[config.mk]
export PLATFORM = ihp-sg13g2
export DESIGN_NAME = seq_det_ctrl
export DESIGN_NICKNAME = d
export VERILOG_FILES = /design/src/rtl/seq_det_pkg.sv /design/src/rtl/seq_det_shifter.sv /design/src/rtl/seq_det_ctrl.sv
export SDC_FILE = /design/constraint.sdc
export NUM_CORES = 1
export LEC_CHECK = 0
export BUFFER_PORTS_ARGS = -buffer_cell sg13g2_buf_2
export CAP_MARGIN = 25
export CELL_PAD_IN_SITES_DETAIL_PLACEMENT = 1
export CELL_PAD_IN_SITES_GLOBAL_PLACEMENT = 1
export CORE_MARGIN = 20
export CORE_UTILIZATION = 35
export DETAILED_ROUTE_END_ITERATION = 8
export PLACE_DENSITY = 0.66
export SYNTH_ARGS = -nofsm -noshare
export SYNTH_HDL_FRONTEND = slang
export SYNTH_HIERARCHICAL = 1
export SYNTH_SLANG_ARGS = --single-unit
[constraint.sdc]
create_clock -name clk -period 2.35 [get_ports clk]
set_input_delay 0 -clock clk [delete_from_list [all_inputs] [get_ports clk]]
set_output_delay 0 -clock clk [all_outputs]
set_load 0.01 [all_outputs]
[src/rtl/seq_det_pkg.sv]
// Shared types and constants for the programmable serial pattern detector.
package seq_det_pkg;

  typedef enum logic [1:0] {
    IDLE  = 2'd0,
    ARMED = 2'd1,
    DONE  = 2'd2
  } state_t;

  // Reset-time configuration reproduces the legacy fixed 1101 overlapping detector.
  localparam logic [3:0] DEFAULT_PATTERN = 4'b1101;
  localparam int         DEFAULT_LEN     = 4;
  localparam int         MIN_LEN         = 1;

  // Lengths outside 1..max_len are stored as the nearest legal length.
  function automatic int clamp_len(input int len, input int max_len);
    if (len < MIN_LEN) return MIN_LEN;
    if (len > max_len) return max_len;
    return len;
  endfunction

endpackage : seq_det_pkg

[src/rtl/seq_det_shifter.sv]
// Bit history, saturating fill counter and length-masked pattern compare.
module seq_det_shifter #(
  parameter  int MAX_LEN = 8,
  localparam int LEN_W   = $clog2(MAX_LEN + 1)
) (
  input  logic               clk,
  input  logic               reset,
  input  logic               shift_en,
  input  logic               clear,
  input  logic               clear_fill,
  input  logic               din,
  input  logic [MAX_LEN-1:0] pattern,
  input  logic [LEN_W-1:0]   len,
  output logic               hit
);

  logic [MAX_LEN-1:0] history;
  logic [MAX_LEN-1:0] history_next;
  logic [MAX_LEN-1:0] mask;
  logic [LEN_W-1:0]   fill;
  logic [LEN_W-1:0]   fill_next;

  // hit looks at the value the history will hold after this edge, so the
  // controller can register the match pulse on the same edge as the shift.
  always_comb begin
    history_next = {history[MAX_LEN-2:0], din};
    fill_next    = (fill == LEN_W'(MAX_LEN)) ? fill : fill + LEN_W'(1);
    // len == MAX_LEN wraps the shift to zero, giving an all-ones mask.
    mask         = (MAX_LEN'(1) << len) - MAX_LEN'(1);
    hit          = shift_en && (fill_next >= len) &&
                   ((history_next & mask) == (pattern & mask));
  end

  // NOTE: non-blocking assignments let every flop in this block sample pre-edge values.
  always_ff @(posedge clk or posedge reset) begin
    if (reset) begin
      history <= '0;
      fill    <= '0;
    end else if (clear) begin
      history <= '0;
      fill    <= '0;
    end else if (shift_en) begin
      history <= history_next;
      fill    <= clear_fill ? '0 : fill_next;
    end
  end

endmodule : seq_det_shifter

[src/rtl/seq_det_ctrl.sv]
// Detector controller: configuration handshake, arm/disarm FSM and match counting.
module seq_det_ctrl
  import seq_det_pkg::*;
#(
  parameter  int MAX_LEN = 8,
  parameter  int CNT_W   = 8,
  localparam int LEN_W   = $clog2(MAX_LEN + 1)
) (
  input  logic               clk,
  input  logic               reset,
  input  logic               cfg_valid,
  output logic               cfg_ready,
  input  logic [MAX_LEN-1:0] cfg_pattern,
  input  logic [LEN_W-1:0]   cfg_len,
  input  logic               cfg_overlap,
  input  logic [CNT_W-1:0]   cfg_match_limit,
  input  logic               start,
  input  logic               abort,
  input  logic               din,
  input  logic               din_valid,
  output logic               match,
  output logic [CNT_W-1:0]   match_count,
  output logic               busy,
  output logic               done
);

  state_t             state;
  logic [MAX_LEN-1:0] pattern_q;
  logic [LEN_W-1:0]   len_q;
  logic               overlap_q;
  logic [CNT_W-1:0]   limit_q;

  logic               cfg_fire;
  logic               start_go;
  logic               shift_en;
  logic               clear_fill;
  logic               hit;
  logic               limit_hit;
  logic [CNT_W-1:0]   count_inc;

  assign cfg_ready = !busy;
  assign cfg_fire  = cfg_valid && cfg_ready;

  // NOTE: every always_comb output gets a default first so no latch is inferred.
  always_comb begin
    start_go = 1'b0;
    shift_en = 1'b0;
    case (state)
      IDLE:    start_go = start;
      ARMED:   shift_en = din_valid && !abort;
      DONE:    start_go = start && !abort;
      default: start_go = 1'b0;
    endcase
    clear_fill = hit && !overlap_q;
    count_inc  = (match_count == '1) ? match_count : match_count + CNT_W'(1);
    limit_hit  = (limit_q != '0) && (count_inc == limit_q);
  end

  always_ff @(posedge clk or posedge reset) begin
    if (reset) begin
      pattern_q <= MAX_LEN'(DEFAULT_PATTERN);
      len_q     <= LEN_W'(DEFAULT_LEN);
      overlap_q <= 1'b1;
      limit_q   <= '0;
    end else if (cfg_fire) begin
      pattern_q <= cfg_pattern;
      len_q     <= LEN_W'(clamp_len(int'(cfg_len), MAX_LEN));
      overlap_q <= cfg_overlap;
      limit_q   <= cfg_match_limit;
    end
  end

  seq_det_shifter #(
    .MAX_LEN (MAX_LEN)
  ) u_shifter (
    .clk        (clk),
    .reset      (reset),
    .shift_en   (shift_en),
    .clear      (start_go),
    .clear_fill (clear_fill),
    .din        (din),
    .pattern    (pattern_q),
    .len        (len_q),
    .hit        (hit)
  );

  // Abort is tested before the hit so a coincident match is dropped entirely.
  always_ff @(posedge clk or posedge reset) begin
    if (reset) begin
      state       <= IDLE;
      match       <= 1'b0;
      match_count <= '0;
      busy        <= 1'b0;
      done        <= 1'b0;
    end else begin
      match <= 1'b0;
      case (state)
        IDLE: begin
          if (start_go) begin
            state       <= ARMED;
            busy        <= 1'b1;
            match_count <= '0;
          end
        end
        ARMED: begin
          if (abort) begin
            state <= IDLE;
            busy  <= 1'b0;
          end else if (hit) begin
            match       <= 1'b1;
            match_count <= count_inc;
            if (limit_hit) begin
              state <= DONE;
              busy  <= 1'b0;
              done  <= 1'b1;
            end
          end
        end
        DONE: begin
          if (abort) begin
            state <= IDLE;
            done  <= 1'b0;
          end else if (start_go) begin
            state       <= ARMED;
            busy        <= 1'b1;
            done        <= 1'b0;
            match_count <= '0;
          end
        end
        default: begin
          state <= IDLE;
          busy  <= 1'b0;
          done  <= 1'b0;
        end
      endcase
    end
  end

endmodule : seq_det_ctrl

==> results of run 1 <==
[per-stage QoR]
| stage | area, um^2 | utilization, % | setup slack (ps) | cells |
|---|---|---|---|---|
| 6_report | 5500 | 43.7 | 547 | 377 |
| 5_1_grt | 5500 | 43.7 | 409 | 377 |
| 4_1_cts | 5500 | 43.7 | 521 | 377 |
| 3_5_place_dp | 5010 | 39.8 | 523 | 344 |
| 3_3_place_gp | 5010 | 39.8 | 612 | 344 |
| 2_1_floorplan | 4640 | - | 790 | 294 |
[how the worst max path moves through the flow]
stage,to,cells past startpoint,slack (ps),from
finish,match_count[1],11,550,state[1]
global route,match_count[1],9,410,u_shifter/fill[2]
CTS,match_count[1],10,520,pattern_q[0]
detailed placement,match_count[1],10,520,pattern_q[0]
global placement,match_count[1],11,610,state[1]
floorplan,match_count[1],12,790,state[1]
[cells in the mapped netlist]
cell type	count	area [um^2]
sg13g2_a21oi_1	29	263
sg13g2_buf_1	6	43.5
sg13g2_nor2b_1	3	27.2
sg13g2_xor2_1	8	116
sg13g2_nor2_1	24	174
sg13g2_buf_8	3	70.8
sg13g2_nand3_1	13	118
sg13g2_or4_1	2	29.0
sg13g2_dfrbpq_1	45	2200
sg13g2_a22oi_1	5	54.2
sg13g2_o21ai_1	21	191
sg13g2_nor4_1	1	10.9
sg13g2_and3_1	3	38.1
sg13g2_or2_1	2	18.1
sg13g2_nand3b_1	1	12.7
sg13g2_or3_1	4	50.8
sg13g2_buf_4	1	14.5
sg13g2_nor3_2	1	16.3
sg13g2_and2_1	7	63.5
sg13g2_mux2_1	11	200
sg13g2_buf_2	2	18.1
sg13g2_nand4_1	5	54.4
sg13g2_and4_1	5	72.6
sg13g2_a21o_1	3	38.1
sg13g2_nand2_1	31	225
sg13g2_nor4_2	1	21.8
sg13g2_nor3_1	13	118
sg13g2_xnor2_1	5	72.6
sg13g2_or2_2	1	10.9
sg13g2_nand2b_1	3	27.2
sg13g2_a221oi_1	7	102
sg13g2_and3_2	1	12.7
sg13g2_inv_1	27	147
[registers in the layout, summed over array words and instances, names as in the netlist]
| signal | cells |
|---|---|
| u_shifter/fill | 4 |
| limit_q | 8 |
| match | 1 |
| done | 1 |
| pattern_q | 8 |
| state | 2 |
| busy | 1 |
| match_count | 8 |
| len_q | 4 |
| u_shifter/history | 7 |
| overlap_q | 1 |
[where the power goes]
part | internal (mW) | switching [mW]
Clock | 0.145 | 0.180
Sequential | 1.19 | 0.0711
Combinational | 0.166 | 0.177
Total | 1.50 | 0.428
[logic make-up after synthesis]
family / count (synthesis)
buffers and inverters: 39
muxes: 11
and+or+nand+nor: 121
AOI/OAI and AO/OA: 65
DFF: 45
xor gates and xnor gates: 13
[worst min-delay path, delay by kind of cell]
family | cells | cell delay (ps)
AND/OR/NAND/NOR | 1 | 30
AO/OA/AOI/OAI | 2 | 110
buffers and inverters | 1 | 60
[placed cells by master, fill, tap and decap left out, drive strengths merged]
cell type     n
buf          71
dfrbpq       45
nand2        31
inv          30
a21oi        29
nor2         24
o21ai        21
dlygate4sd3  21
nor3         14
nand3        13
mux2         11
xor2          8
a221oi        7
and2          7
and4          5
xnor2         5
nand4         5
a22oi         5
or3           4
and3          4
nor2b         3
nand2b        3
a21o          3
or2           3
or4           2
nor4          2
nand3b        1
[routing by layer]
metal	track usage (%)	vias to the layer above
Metal5	0	-
Metal4	0	0
Metal3	9.81	12
Metal2	13.6	1031
Metal1	-	1222
[layout make-up]
cell class | instances | area (um^2) | area share [%]
multi-input combinational | 210 | 2140 | 38.9
clock buffer | 9 | 131 | 2.38
inverter | 27 | 147 | 2.67
sequential | 45 | 2200 | 40.1
clock inverter | 3 | 16.3 | 0.297
timing repair buffer | 83 | 864 | 15.7
[timing repair]
| action | CTS | global route |
|---|---|---|
| setup buffers | 0 | 0 |
| hold buffers | 21 | 0 |
| resized for setup | 0 | 0 |
| hold endpoints to repair | 22 | 0 |
==> results by group, run 1 <==
Outcome
  • Status: finished clean

Setup path
  • Worst setup path class: flop to flop
  • Worst EP arrival: 1920 ps
  • Most used cell, CP: sg13g2_and2_1
  • Reg2Reg Depth: 11
  • Worst flop-to-flop path startpoint: state[1]
  • Minimum setup slack among reg-to-reg paths: 550 ps
  • Longest individual stage delay on the worst path: 260 ps
  • Count of buffering cells on the critical path with inverters included: 1
  • Crit-path cells: nor2_1 > and2_1 > and2_1 > o21ai_1 > or3_1 > a221oi_1 > nand3_1 > inv_1 > and2_1 > and3_1 > nor3_1
  • Slowest library cell on the worst path: sg13g2_nand3_1
  • Nature of the critical path endpoint: flop
  • Capture instance of the worst register-to-register path: match_count[1]
  • CP required: 2470 ps
  • Delay-heaviest family, CP: simple AND/OR/NAND/NOR gates
  • Maximum fanout encountered on the critical timing path: 5
  • Nature of the critical path startpoint: flop

Timing
  • Number of max-fanout violations in the final report: 0
  • Number of pins exceeding their max-slew limit in the final report: 0
  • Final-report setup violation count: 0
  • WHS: 8.22 ps
  • Total negative setup slack: 0 ps
  • Setup repair after global routing missed its margin: false
  • Highest achievable clock rate: 555 MHz
  • Slew Limit Headroom: 87.6%
  • Hold violation count in the final report: 0
  • Final Skew: 8.54 ps
  • Slew at the pin closest to its max-slew limit: 310 ps
  • Final period demand of the worst path: 1800 ps
  • Final period utilization: 76.7%

Floorplan
  • I/O pins: 40
  • N_taps: 0
  • Placeable core region: 12600 um^2
  • Die Wd: 155 um
  • FP Rows: 29
  • Initial standard-cell utilization of the core: 36.9%
  • Overall die height: 155 um
  • Die ar.: 24100 um^2

Synthesis
  • Multiplexer area fraction after synthesis: 4.31%
  • Share of synthesized cell area in and, or, nand and nor gates: 23.8%
  • Compound-cell area share of the yosys netlist: 14.0%
  • Main combinational cell family by area after synthesis: simple AND/OR/NAND/NOR gates
  • Mapped Area: 4640 um^2
  • Number of flip-flops and latches in the synthesized netlist: 45
  • Net Count, Synth: 322
  • Yosys warns: 4
  • Post-synthesis sequential area ratio: 47.6%
  • Number of distinct library cells after synthesis: 33
  • Share of the synthesized netlist area taken by xor and xnor gates: 4.07%
  • Avg Synthesized Cell Area: 15.8 um^2
  • Synth Instances: 294

Global routing
  • Antenna violations before repair: 0
  • Total Routing Usage GR: 5.75%
  • Final global-route overflow total: 0
  • Wire length of the first global-routing pass: 15.5 mm
  • Maximum number of pins on one net before global-route repair: 9
  • Vias in the first global route: 2534

CTS
  • Number of clock sinks seen by CTS: 45
  • TritonCTS clock tree: built
  • Buffer depth of the longest clock path: 2
  • Clock Tree Root: sg13g2_buf_4
  • Clock insertion delay at the later pin of the skew report: 240 ps
  • Num CTS Buffers: 9
  • Clk pin slew, worst setup/hold paths: 50 ps
  • H-tree depth: 3

Cells and area
  • Number of fill cells: 882
  • Layout Area Growth over Synthesis: 18.6%
  • Ratio of cells with drive above 1 in the final layout: 13.8%
  • Net count, final: 404
  • Diode insertion count for antenna repair: 0

Placed design
  • Gpl congestion: 0.502
  • Buffers added on ports: 39
  • Hpwl dp: 7.65 mm

Power
  • Power per cell area: 351 nW/um^2
  • Overall Power: 1.93 mW
  • P_leak: 438 nW
  • Highest ir drop seen on vdd: 4900 uV

Worst hold path
  • Cells on Worst Hold Path: 4
  • Class of the worst hold path: input port to flop
  • Beginning of the worst hold path: cfg_len[0]
  • Hold EP: len_q[0]

Routing
  • Topmost layer with routed signal wires: Metal4
  • Vias after detailed routing: 2265
  • Initial drt markers: 81
  • Via-per-instance ratio: 6.01
  • Post-detailed-route wirelength per cell: 25.9 um
  • Total wirelength of the detailed-routed design: 9.76 mm
  • Antenna violation net count after detailed routing: 0
  • WL Metal4: 31 um
  • Wire length on Metal2: 4.80 mm
  • First drt pass iteration count: 4
  • Routed length on Metal3: 4.93 mm
  • DRC viols: 0

Flow run
  • Total of max-cap violations: 0
Power figures use the tool's default switching activity.
==> run 2, diff against run 1 <==
- ABC_AREA: default -> 1
- PLACE_DENSITY: 0.66 -> 0.67
- clock period: 2.35 -> 1.78 ns (I/O delays scaled with it)
==> results by group, run 2 <==
Synthesis
  • Synth Instances: 294
  • Yosys warns: 4
  • Leading cell types by total area after synthesis: sg13g2_dfrbpq_1, sg13g2_nand2_1, sg13g2_inv_1
  • Number of distinct library cells after synthesis: 24
  • Post-synthesis sequential area ratio: 50.5%
  • Multiplexer area fraction after synthesis: 3.33%
  • Most frequently used flop master after synthesis: sg13g2_dfrbpq_1
  • Number of flip-flops and latches in the synthesized netlist: 45
  • Share of synthesized cell area in and, or, nand and nor gates: 25.6%
  • Leading post-synthesis cells by instance count: sg13g2_nand2_1, sg13g2_inv_1, sg13g2_dfrbpq_1, sg13g2_o21ai_1, sg13g2_nor2_1
  • Compound-cell area share of the yosys netlist: 8.65%
  • Main combinational cell family by area after synthesis: simple AND/OR/NAND/NOR gates
  • Net Count, Synth: 322
  • Top-count cell post-synth: sg13g2_nand2_1
  • Mapped Area: 4360 um^2
  • Area leader, netlist: sg13g2_dfrbpq_1
  • Area share of the largest cell type after synthesis: 50.5%
  • Avg Synthesized Cell Area: 14.8 um^2
  • Share of the synthesized netlist area taken by xor and xnor gates: 5.32%

Cells and area
  • Layout Utilization: 45.4%
  • Net count, final: 409
  • Commonest cells after routing, fill and taps aside: sg13g2_nand2_1, sg13g2_inv_1, sg13g2_dfrbpq_1
  • Layout Area Growth over Synthesis: 22.5%
  • Summed area of non-filler cells in the final layout: 5350 um^2
  • Diode insertion count for antenna repair: 0
  • Combined area of the multi-input logic cells: 1870 um^2
  • FF+latch area: 2200 um^2
  • Largest registers in the final layout: limit_q x8, match_count x8, pattern_q x8
  • Most common cell after layout, fill and taps aside: sg13g2_nand2_1
  • Ratio of cells with drive above 1 in the final layout: 16.8%
  • Number of fill cells: 841

Routing
  • Antenna violation net count after detailed routing: 0
  • Post-detailed-route wirelength per cell: 24.2 um
  • Total wirelength of the detailed-routed design: 9.24 mm
  • DRC viols: 0
  • Initial drt markers: 62
  • Via-per-instance ratio: 5.49
  • Vias after detailed routing: 2097
  • First drt pass iteration count: 4

Worst hold path
  • Beginning of the worst hold path: start
  • Class of the worst hold path: input port to flop

Setup path
  • Worst flop-to-flop path startpoint: state[0]
  • CP required: 1880 ps
  • Worst setup path class: flop to flop
  • Maximum fanout encountered on the critical timing path: 7
  • Worst EP arrival: 1700 ps
  • Nature of the critical path startpoint: flop
  • Start point of the critical path: state[0]
  • Nature of the critical path endpoint: flop

Placed design
  • Buffers added on ports: 39
  • Placed Area: 4800 um^2
  • Hpwl dp: 7.16 mm
  • Gpl congestion: 0.490

CTS
  • Number of clock sinks seen by CTS: 45
  • Buffer count from post-CTS setup fixing: 0
  • Buffer depth of the longest clock path: 2
  • Num CTS Buffers: 9
  • Clock insertion delay at the later pin of the skew report: 230 ps
  • H-tree depth: 3
  • Clk pin slew, worst setup/hold paths: 50 ps
  • Clock Tree Root: sg13g2_buf_4
  • TritonCTS clock tree: built

Timing
  • Total negative setup slack: 0 ps
  • Setup repair after global routing missed its margin: false
  • Final period utilization: 90.1%
  • Final-report setup violation count: 0
  • WHS: 22.3 ps
  • Final Skew: 4.64 ps
  • Number of max-fanout violations in the final report: 0
  • Final period demand of the worst path: 1600 ps
  • Slew Limit Headroom: 85.2%
  • Number of pins exceeding their max-slew limit in the final report: 0
  • Highest achievable clock rate: 623 MHz
  • Hold violation count in the final report: 0
  • Slew at the pin closest to its max-slew limit: 372 ps

Flow run
  • Total of max-cap violations: 0

Floorplan
  • Die Wd: 152 um
  • Die ar.: 23000 um^2
  • Initial standard-cell utilization of the core: 37.0%
  • FP Rows: 28
  • I/O pins: 40
  • N_taps: 0
  • Overall die height: 152 um
  • Placeable core region: 11800 um^2

Global routing
  • Maximum number of pins on one net before global-route repair: 9
  • Wire length of the first global-routing pass: 14.7 mm
  • Final global-route overflow total: 0
  • Total Routing Usage GR: 5.70%
  • Antenna violations before repair: 0
  • Vias in the first global route: 2269

Power
  • Highest ir drop seen on vdd: 7700 uV
  • P_leak: 394 nW
  • Power per cell area: 546 nW/um^2
  • Overall Power: 2.92 mW

Outcome
  • Status: finished clean
run 2: cell count changes after synthesis, sizes merged, moves of 6 or more:
cell    previous run  this run
a21oi             29        11
nand3             13        19
buf               12         4
a221oi             7         0
inv               27        46
nor3              14         7
nand2             31        73
and2               7         1
run 2: worst paths after layout:
check                                       endpoint  slack [ps]  cells after the start
worst min register to register          pattern_q[3]         300                      2
min in group asynchronous       u_shifter/history[2]          80                      2
max in group asynchronous             match_count[0]        1110                      4
worst max-delay path                  match_count[3]         180                     14
worst min-delay path                        state[1]          20                      4
worst max register to register        match_count[3]         180                     14
run 2: cell type report:
cell class | count | share of cell area, %
inverter | 46 | 4.68
clock buffer | 9 | 2.44
clock inverter | 3 | 0.305
timing repair buffer | 80 | 16.3
sequential | 45 | 41.2
multi-input combinational | 199 | 35.0
run 2: what timing repair did:
action | 4_1_cts | 5_1_grt
setup endpoints to repair | 0 | 2
hold endpoints to repair | 22 | 0
hold buffers | 24 | 0
resized for setup | 0 | 1
run 2: power breakdown:
| part | switching (mW) | internal (mW) |
|---|---|---|
| clock network | 0.230 | 0.191 |
| logic | 0.365 | 0.318 |
| registers | 0.113 | 1.70 |
run 2: through the flow:
stage	worst slack [ps]	instances
2_1_floorplan	142	294
6_report	176	382
3_5_place_dp	160	346
5_1_grt	2.95	382
3_3_place_gp	142	346
4_1_cts	140	382
run 2: layer usage:
metal	up-vias	GRT usage, %	part of all wire, %	wire length, um
Metal3	14	7.83	38	3510
Metal2	935	16.0	61	5650
Metal5	-	0	0	0
Metal1	1148	-	-	-
Metal4	0	0	0.87	80
run 2: critical path, stage by stage, from the launching register on:
cell and delay (ps):
sg13g2_dfrbpq_1 220, sg13g2_inv_1 80, sg13g2_nor3_1 120, sg13g2_and2_1 120
sg13g2_inv_1 80, sg13g2_a21oi_1 100, sg13g2_nand2_1 70, sg13g2_nor2_1 70
sg13g2_nand2_1 70, sg13g2_nor2b_2 80, sg13g2_nand2_1 120, sg13g2_inv_1 60
sg13g2_buf_1 140, sg13g2_nand2_1 80, sg13g2_o21ai_1 50
run 2: kinds of logic after synthesis:
family                    count (synthesis)
xor gates and xnor gates                 16
muxes                                     8
DFF                                      45
AOI/OAI and AO/OA                        40
and+or+nand+nor                         135
buffers and inverters                    50
